**src/rtl/rega_pkg.sv**
```systemverilog
// Shared types and constants for the irrigation display path.
// Holds the scan state encoding, the matrix image codes and the clock-derived default dividers.
package rega_pkg;

  typedef enum logic [1:0] {
    IDLE  = 2'd0,
    BLANK = 2'd1,
    DRIVE = 2'd2
  } scan_state_t;

  localparam logic [1:0] IMG_OFF      = 2'd0;
  localparam logic [1:0] IMG_WATERING = 2'd1;
  localparam logic [1:0] IMG_DRY      = 2'd2;
  localparam logic [1:0] IMG_ALARM    = 2'd3;

  localparam int CLK_HZ            = 50_000_000;
  localparam int ROW_DIV_DEFAULT   = 65536;
  localparam int DIGIT_DIV_DEFAULT = 65536;

endpackage

```
**src/rtl/mod_counter.sv**
```systemverilog
// Modulo-MOD up counter with a synchronous clear; wrap is high in the cycle that rolls MOD-1 back to 0.
// Counts only when enabled; clr has priority over en.
module mod_counter
  import rega_pkg::*;
#(
  parameter int MOD = 2,
  parameter int W   = (MOD > 1) ? $clog2(MOD) : 1
) (
  input  logic         clock,
  input  logic         reset,
  input  logic         en,
  input  logic         clr,
  output logic [W-1:0] count,
  output logic         wrap
);

  localparam logic [W-1:0] LAST = W'(MOD - 1);

  logic [W-1:0] count_q, count_d;

  always_comb begin
    count_d = count_q;
    if (clr) begin
      count_d = '0;
    end else if (en) begin
      count_d = (count_q == LAST) ? '0 : count_q + 1'b1;
    end
  end

  always_ff @(posedge clock) begin
    if (reset) begin
      count_q <= '0;
    end else begin
      count_q <= count_d;
    end
  end

  assign count = count_q;
  assign wrap  = en && !clr && (count_q == LAST);

endmodule

```
**src/rtl/matrix_scan_scheduler.sv**
```systemverilog
// Clock-enable row/digit scan scheduler: blanked row slots, frame-aligned image swaps, blink gating.
// All outputs registered (one cycle after the deciding edge); image requests are held off via ready until the next frame boundary.
module matrix_scan_scheduler
  import rega_pkg::*;
#(
  parameter int ROW_DIV      = ROW_DIV_DEFAULT,
  parameter int BLANK_CYC    = 64,
  parameter int ROWS         = 7,
  parameter int BLINK_FRAMES = 64,
  parameter int DIGIT_DIV    = DIGIT_DIV_DEFAULT,
  parameter int DIGITS       = 4
) (
  input  logic       clock,
  input  logic       reset,
  input  logic       enable,
  input  logic       blink,
  input  logic [1:0] image_req,
  input  logic       image_req_valid,
  output logic       image_req_ready,
  output logic [2:0] row_sel,
  output logic       row_en,
  output logic [1:0] image_sel,
  output logic       frame_start,
  output logic [1:0] digit_sel
);

  localparam int PW = (ROW_DIV > 1) ? $clog2(ROW_DIV) : 1;
  localparam int DW = (DIGIT_DIV > 1) ? $clog2(DIGIT_DIV) : 1;
  localparam int FW = (BLINK_FRAMES > 1) ? $clog2(BLINK_FRAMES) : 1;

  localparam logic [PW-1:0] BLANK_LAST = PW'(BLANK_CYC - 1);
  localparam logic [PW-1:0] DRIVE_LAST = PW'(ROW_DIV - 2);
  localparam logic [2:0]    ROW_LAST   = 3'(ROWS - 1);
  localparam logic [1:0]    DIG_LAST   = 2'(DIGITS - 1);

  scan_state_t state_q, state_d;
  logic [2:0]  row_sel_q, row_sel_d;
  logic        row_en_q, row_en_d;
  logic [1:0]  image_sel_q, image_sel_d;
  logic        frame_start_q, frame_start_d;
  logic [1:0]  digit_sel_q, digit_sel_d;
  logic        ready_q, ready_d;
  logic [1:0]  pend_q, pend_d;
  logic        pend_vld_q, pend_vld_d;
  logic        blink_phase_q, blink_phase_d;

  logic [PW-1:0] pre_cnt;
  logic [DW-1:0] dig_cnt;
  logic [FW-1:0] frame_cnt;
  logic          pre_wrap, dig_wrap, frame_wrap;
  logic          scanning, boundary, accept;
  logic          cnt_unused;

  assign scanning = (state_q != IDLE);
  // Leaving IDLE starts a frame just like a row-(ROWS-1) wrap does.
  assign boundary = enable && (!scanning || (pre_wrap && row_sel_q == ROW_LAST));
  assign accept   = image_req_valid && ready_q;

  mod_counter #(.MOD(ROW_DIV), .W(PW)) u_pre_cnt (
    .clock (clock),
    .reset (reset),
    .en    (enable && scanning),
    .clr   (!enable || !scanning),
    .count (pre_cnt),
    .wrap  (pre_wrap)
  );

  mod_counter #(.MOD(DIGIT_DIV), .W(DW)) u_dig_cnt (
    .clock (clock),
    .reset (reset),
    .en    (enable),
    .clr   (!enable),
    .count (dig_cnt),
    .wrap  (dig_wrap)
  );

  mod_counter #(.MOD(BLINK_FRAMES), .W(FW)) u_frame_cnt (
    .clock (clock),
    .reset (reset),
    .en    (blink && boundary),
    .clr   (!blink),
    .count (frame_cnt),
    .wrap  (frame_wrap)
  );

  assign cnt_unused = ^{dig_cnt, frame_cnt};

  always_comb begin
    state_d   = state_q;
    row_sel_d = row_sel_q;
    if (!enable) begin
      state_d   = IDLE;
      row_sel_d = '0;
    end else begin
      case (state_q)
        IDLE:    state_d = BLANK;
        BLANK:   if (pre_cnt == BLANK_LAST) state_d = DRIVE;
        DRIVE:   if (pre_cnt == DRIVE_LAST) state_d = BLANK;
        default: state_d = IDLE;
      endcase
      if (pre_wrap) begin
        row_sel_d = (row_sel_q == ROW_LAST) ? 3'd0 : row_sel_q + 3'd1;
      end
    end
  end

  always_comb begin
    blink_phase_d = blink_phase_q;
    if (!blink) begin
      blink_phase_d = 1'b0;
    end else if (frame_wrap) begin
      blink_phase_d = !blink_phase_q;
    end
    row_en_d      = (state_d == DRIVE) && !blink_phase_d;
    frame_start_d = boundary;
  end

  always_comb begin
    digit_sel_d = digit_sel_q;
    if (!enable) begin
      digit_sel_d = '0;
    end else if (dig_wrap) begin
      digit_sel_d = (digit_sel_q == DIG_LAST) ? 2'd0 : digit_sel_q + 2'd1;
    end
  end

  // A held request keeps ready low through the boundary edge that applies it.
  always_comb begin
    image_sel_d = image_sel_q;
    pend_d      = pend_q;
    pend_vld_d  = pend_vld_q;
    if (boundary && pend_vld_q) begin
      image_sel_d = pend_q;
      pend_d      = '0;
      pend_vld_d  = 1'b0;
    end
    if (accept) begin
      if (!scanning) begin
        image_sel_d = image_req;
      end else begin
        pend_d     = image_req;
        pend_vld_d = 1'b1;
      end
    end
    ready_d = !pend_vld_q && !(accept && scanning);
  end

  always_ff @(posedge clock) begin
    if (reset) begin
      state_q       <= IDLE;
      row_sel_q     <= '0;
      row_en_q      <= 1'b0;
      image_sel_q   <= IMG_OFF;
      frame_start_q <= 1'b0;
      digit_sel_q   <= '0;
      ready_q       <= 1'b1;
      pend_q        <= '0;
      pend_vld_q    <= 1'b0;
      blink_phase_q <= 1'b0;
    end else begin
      state_q       <= state_d;
      row_sel_q     <= row_sel_d;
      row_en_q      <= row_en_d;
      image_sel_q   <= image_sel_d;
      frame_start_q <= frame_start_d;
      digit_sel_q   <= digit_sel_d;
      ready_q       <= ready_d;
      pend_q        <= pend_d;
      pend_vld_q    <= pend_vld_d;
      blink_phase_q <= blink_phase_d;
    end
  end

  assign image_req_ready = ready_q;
  assign row_sel         = row_sel_q;
  assign row_en          = row_en_q;
  assign image_sel       = image_sel_q;
  assign frame_start     = frame_start_q;
  assign digit_sel       = digit_sel_q;

endmodule

```
**config.mk**
```make
export PLATFORM = asap7
export DESIGN_NAME = matrix_scan_scheduler
export DESIGN_NICKNAME = d
export VERILOG_FILES = /design/src/rtl/rega_pkg.sv /design/src/rtl/mod_counter.sv /design/src/rtl/matrix_scan_scheduler.sv
export SDC_FILE = /design/constraint.sdc
export NUM_CORES = 1
export LEC_CHECK = 0
export BUFFER_PORTS_ARGS = -buffer_cell BUFx2_ASAP7_75t_R
export CORE_MARGIN = 0.75
export CORE_UTILIZATION = 30
export CORNER = BC
export CTS_CLUSTER_DIAMETER = 8
export DETAILED_ROUTE_END_ITERATION = 12
export HOLD_SLACK_MARGIN = 3.0
export PLACE_DENSITY = 0.46
export SLEW_MARGIN = 25
export SYNTH_ARGS = -nofsm -noshare
export SYNTH_HDL_FRONTEND = slang
export SYNTH_SLANG_ARGS = --single-unit
```
**constraint.sdc**
```tcl
# times in ps, capacitances in fF
create_clock -name clock -period 220 [get_ports clock]
set_clock_uncertainty 5 [all_clocks]
set_input_delay 11 -clock clock [delete_from_list [all_inputs] [get_ports clock]]
set_output_delay 11 -clock clock [all_outputs]
set_load 1 [all_outputs]
```
==> run metrics, run 1 <==
status finished, final reports clean; number of global-route vias before repair between 2000 and 2500; Leakage 0.0284 uW; RR Startpoint u_pre_cnt.count[1]; CP startpoint kind flip-flop; Levels on crit path 5; TritonCTS Buffers 5; adder-cell share of the synthesized area 0%; post-CTS setup buffers 0; DIE AREA 157 sq um; first-pass GRT wire length 1070 microns; Worst-path clk slew between 20 and 25 ps; average size of a mapped cell around 0.13 sq um; Final Slew Violations 0; max incr delay on CP a little over 50 ps; clock tree buffer depth 2; CP Launch Point u_pre_cnt.count[1]; pin count of the biggest net entering global routing 17; reg2reg setup slack roughly 7.9 ps; max_cap viols 0; Warnings, synthesis 1; crit share post-route 96.4%; sequential fraction of the synthesis area between 40% and 50%; Worst Path Arrival approximately 240 ps; RR Endpoint u_pre_cnt.count[10]; die span in x between 10 and 15 microns; wire length per cell ~1.5 microns; Final Instance Area around 44 sq um; syn nets 279; Final Util 36.6%; # nets final 338; Hold Path Class in2reg; post_cts resized 0; H-tree levels 2; Simple-Gate Fraction of Synth Area 30.9%; R2R cell count 5; Worst Path Buf+Inv 0; CP cell instances OR2x2 -> OR5x1 -> OR5x1 -> XOR2x2 -> AND2x2; CP top delay family simple AND/OR/NAND/NOR gates; Cell variety after synth 29; # fillers roughly 600; via count roughly 2500; ANT nets after route 0; Inserted Diodes 0; Vias/cell between 5 and 6; RSZ-0062 raised after global routing false; min Tclk post-route between 200 and 250 ps; area of the core ~120 sq um; Max IR drop VDD 5050 uV; final setup fails 0; fraction of layout cells with a size suffix above 1 between 30 and 40%; critical path type reg2reg; P&R area growth vs syn 19.6%; Hold Slack 4.04 ps; multi-input logic area around 19 sq um; Die H 12.5 microns; Yosys reg bits 54; Buffers on Ports 16; GRT Overall Usage 5.38%; Req. time, crit path approximately 250 ps; # clock sinks 54; effective utilization at floorplan 30.6%; drt total wl ~630 microns; crit path capture type flip-flop; placed inst area around 42 sq um; max frequency 4.71 GHz; Site Rows 40; # hold bufs at CTS 14; clk root buf BUFx4; CTS tree done; power density over the cells roughly 14000 nW/um^2; # IOs 17; Slew headroom about 80%; First DRT Iteration DRCs 37; crit path max fanout 8; Synth Instances 272; Compound-Gate Fraction of Synth Area between 10% and 20%; routability cong. between 0.5 and 0.6; DRC Markers 0; CP dominant cell by count OR5x1; actual slew at the worst max-slew pin 56.4 ps; XOR/XNOR Fraction of Synth Area about 5.3%; Place WS 5.13 ps; final hold violations 0; Worst Slack Setup Final a little under 8 ps; Initial DRT Pass Iterations 3; main combinational cell family by area after synthesis simple AND/OR/NAND/NOR gates; Worst-Skew Late Latency 45 ps; crit path capture u_pre_cnt.count[10]; register area around 16 sq um; slowest CP cell OR5x1; post-DP HPWL approximately 470 microns; Congestion Overflow GR 0; Netlist Area Pre-Place about 36 sq um
synthesized netlist by cell type (all sizes together):
| cell | instances | area (sq um) |
|---|---|---|
| XNOR2 | 3 | 0.481 |
| XOR2 | 9 | 1.44 |
| AND4 | 3 | 0.306 |
| BUF | 9 | 0.758 |
| NAND2 | 16 | 1.40 |
| OAI21 | 17 | 1.98 |
| DFFHQN | 54 | 15.7 |
| OR2 | 7 | 0.612 |
| OR5 | 6 | 0.700 |
| AOI21 | 4 | 0.467 |
| OA211 | 7 | 0.816 |
| AND3 | 30 | 2.62 |
| OA31 | 1 | 0.219 |
| OR4 | 10 | 1.02 |
| AO31 | 1 | 0.233 |
| AO21 | 5 | 0.437 |
| NOR3 | 1 | 0.160 |
| OA21 | 9 | 0.919 |
| INV | 28 | 1.24 |
| AND5 | 3 | 0.350 |
| NOR2 | 5 | 0.437 |
| AO221 | 3 | 0.437 |
| OR3 | 24 | 2.11 |
| AND2 | 17 | 1.55 |
per-layer routing:
layer / GRT usage [%] / wire length, microns
M7: 0 / 0
M6: 0 / 0
M5: 1.64 / 15
M4: 1.67 / 27
M3: 10.9 / 314
M2: 12.0 / 272
layout by cell type, fill, tap and decap left out, drive strengths merged:
cell,count
OR3,24
AND5,3
AOI21,4
OR2,7
AO31,1
XNOR2,3
INV,28
AND2,17
NAND2,16
AND3,30
AND4,3
AO21,5
BUF,68
DFFHQN,54
OA21,9
NOR2,5
XOR2,9
OR5,6
NOR3,1
OAI21,17
OA211,7
OA31,1
AO221,3
OR4,10
power by group:
part	internal, uW	switching (uW)	leakage, uW
registers	372	2.17	0.00885
clock network	66.8	113	0.000468
logic	21.2	23.6	0.0191
total	460	139	0.0284
area by class of cell:
class | count | area share, %
Clock buffer | 7 | 1.51
Sequential cell | 54 | 36.1
Multi-Input combinational cell | 181 | 42.9
Timing Repair Buffer | 61 | 11.2
Tap cell | 80 | 5.35
Inverter | 28 | 2.84
through the flow:
step	total power [uW]	setup TNS [ps]	instances
final	599	0	411
after CTS	604	0	411
after floorplan	417	-11.3	272
after global placement	429	0	390
after global routing	616	0	411
after detailed placement	429	0	390
worst register-to-register path, stage by stage (launching register included):
cell      delay, ps
DFFHQNx1         40
OR2x2            22
OR5x1            52
OR5x1            46
XOR2x2           28
AND2x2           14
worst min-delay path by stage:
stage | slack, ps | cells after the start | end | from
floorplan | 0.7 | 1 | image_sel[0] | reset
global placement | 18 | 2 | image_sel[0] | reset
detailed placement | 18 | 2 | image_sel[0] | reset
CTS | 3 | 5 | image_sel[0] | reset
global route | 4 | 5 | image_sel[0] | reset
finish | 4 | 4 | u_frame_cnt.count[2] | blink
kinds of logic (layout without fill, tap and decap cells):
kind of cell              Yosys count  after routing
buffers and inverters              37             96
AOI/OAI and AO/OA                  47             47
xor gates and xnor gates           12             12
DFF                                54             54
and+or+nand+nor                   122            122
state kept, by name, summed over array words and instances (netlist names):
signal             count
u_dig_cnt.count       16
u_pre_cnt.count       16
image_sel              2
pend_q                 2
u_frame_cnt.count      6
row_sel                3
digit_sel              2
image_req_ready        1
frame_start            1
pend_vld_q             1
blink_phase_q          1
row_en                 1
state_q                2
No activity file was read; power rests on OpenSTA's default activity.
==> inputs of run 2 (changes only) <==
--- a/config.mk
+++ b/config.mk
@@ -9,6 +9,7 @@
 export CORE_MARGIN = 0.75
 export CORE_UTILIZATION = 30
 export CORNER = BC
+export CTS_BUF_LIST = BUFx8_ASAP7_75t_R BUFx16f_ASAP7_75t_R
 export CTS_CLUSTER_DIAMETER = 8
 export DETAILED_ROUTE_END_ITERATION = 12
 export HOLD_SLACK_MARGIN = 3.0
==> run 2 against run 1 <==
  * Cell area barely moved
  * First-iteration DRC count down 11%
  * Maximum frequency fell by 0.63%
  * Critical endpoint is now image_sel[0]
==> run metrics, run 2 (synthesis results as in run 1) <==
via count ~2400; crit path max fanout 4; die span in x around 13 microns; reg2reg setup slack approximately 6.5 ps; Worst Path Arrival around 240 ps; final setup fails 0; ANT nets after route 0; Die H around 13 microns; drt total wl around 630 microns; Worst-Skew Late Latency approximately 38 ps; clk root buf BUFx8; Inserted Diodes 0; R2R cell count 8; Site Rows 40; # clock sinks between 50 and 60; DIE AREA around 160 sq um; RR Startpoint u_pre_cnt.count[1]; max incr delay on CP about 38 ps; first-pass GRT wire length 1060 microns; number of global-route vias before repair 2420; CTS tree done; # nets final approximately 330; status finished, final reports clean; Hold Slack approximately 5.8 ps; Worst Slack Setup Final between 6 and 7 ps; crit path capture type flip-flop; Congestion Overflow GR 0; max_cap viols 0; # IOs 17; CP Launch Point u_pre_cnt.count[1]; max frequency roughly 4.7 GHz; origin of the worst min-delay path blink; area of the core around 120 sq um; slowest CP cell DFFHQNx1; CP cell instances BUFx3 -> OR4x1 -> OR3x2 -> BUFx3 -> OA21x2 -> AO221x1 -> AOI21x1 -> BUFx2; fraction of layout cells with a size suffix above 1 approximately 36%; min Tclk post-route around 210 ps; crit path capture image_sel[0]; First DRT Iteration DRCs 33; clock tree buffer depth 2; Hold Path Class in2reg; Worst-path clk slew ~14 ps; crit share post-route 97.0%; pin count of the biggest net entering global routing 17; CP startpoint kind flip-flop; Slew headroom between 80% and 90%; Initial DRT Pass Iterations 3; Leakage approximately 0.029 uW; post-DP HPWL ~470 microns; Vias/cell around 6.0; CP dominant cell by count BUFx3; post-CTS setup buffers 0; Buffers on Ports 16; Place WS 5.13 ps; P&R area growth vs syn 19.6%; RR Endpoint image_sel[0]; actual slew at the worst max-slew pin 55.7 ps; routability cong. between 0.5 and 0.6; most common cell after layout, fill and taps aside DFFHQNx1; GRT Overall Usage ~5.4%; RSZ-0062 raised after global routing false; Final Slew Violations 0; DRC Markers 0; most frequent cells in the layout DFFHQNx1 (54), BUFx3 (31), AND3x1 (30); total power ~640 uW; critical path type reg2reg; TritonCTS Buffers 5; Max IR drop VDD approximately 6500 uV; power density over the cells approximately 15000 nW/um^2; Req. time, crit path roughly 250 ps; wire length per cell around 1.5 microns; effective utilization at floorplan between 30 and 40%; H-tree levels 2; final hold violations 0
-- run 2: changes by cell type in the layout (fill, tap and decap cells not counted), sizes merged --
cell  change
BUF       -6
INV       +2
-- run 2: metal layers --
layer	GRT usage, %	wire (microns)
M7	0	0
M2	12.1	274
M3	10.6	309
M6	0	0
M4	1.69	25
M5	1.75	17
-- run 2: critical path, delay by kind of cell (launching register included) --
kind	cells	cell delay, ps
compound gates	3	53
buf+inv	3	49
flops	1	38
simple gates	2	62
-- run 2: through the flow --
step | TNS (ps) | instance area (sq um) | util (%) | cells
finish | 0 | 43.6 | 36.7 | 407
global route | 0 | 43.6 | 36.7 | 407
CTS | 0 | 43.6 | 36.6 | 407
detailed placement | 0 | 41.9 | 35.2 | 390
global placement | 0 | 41.9 | 35.2 | 390
floorplan | -11.3 | 36.5 | - | 272
-- run 2: how the worst min path moves through the flow --
stage / end / slack [ps] / cells after the start
finish: blink_phase_q / 6 / 4
CTS: blink_phase_q / 5 / 4
global route: blink_phase_q / 6 / 4
global placement: image_sel[0] / 18 / 2
detailed placement: image_sel[0] / 18 / 2
floorplan: image_sel[0] / 0.7 / 1
-- run 2: layout make-up --
| class | count | area, sq um |
|---|---|---|
| fill | 596 | 75.4 |
| multi-input combinational | 181 | 18.7 |
| sequential | 54 | 15.7 |
| timing repair buffer | 57 | 4.61 |
| tap | 80 | 2.33 |
| inverter | 28 | 1.24 |
| clock buffer | 5 | 0.875 |
| clock inverter | 2 | 0.0875 |
-- run 2: power breakdown --
part           total, uW  switching [uW]  internal, uW
combinational       43.3            23.1          20.2
clock                223             117           106
sequential           376            2.19           374
-- run 2: what timing repair did --
item,CTS,global route
hold endpoints to repair,11,0
gates resized for setup,0,1
hold buffers,10,0
setup endpoints to repair,0,2
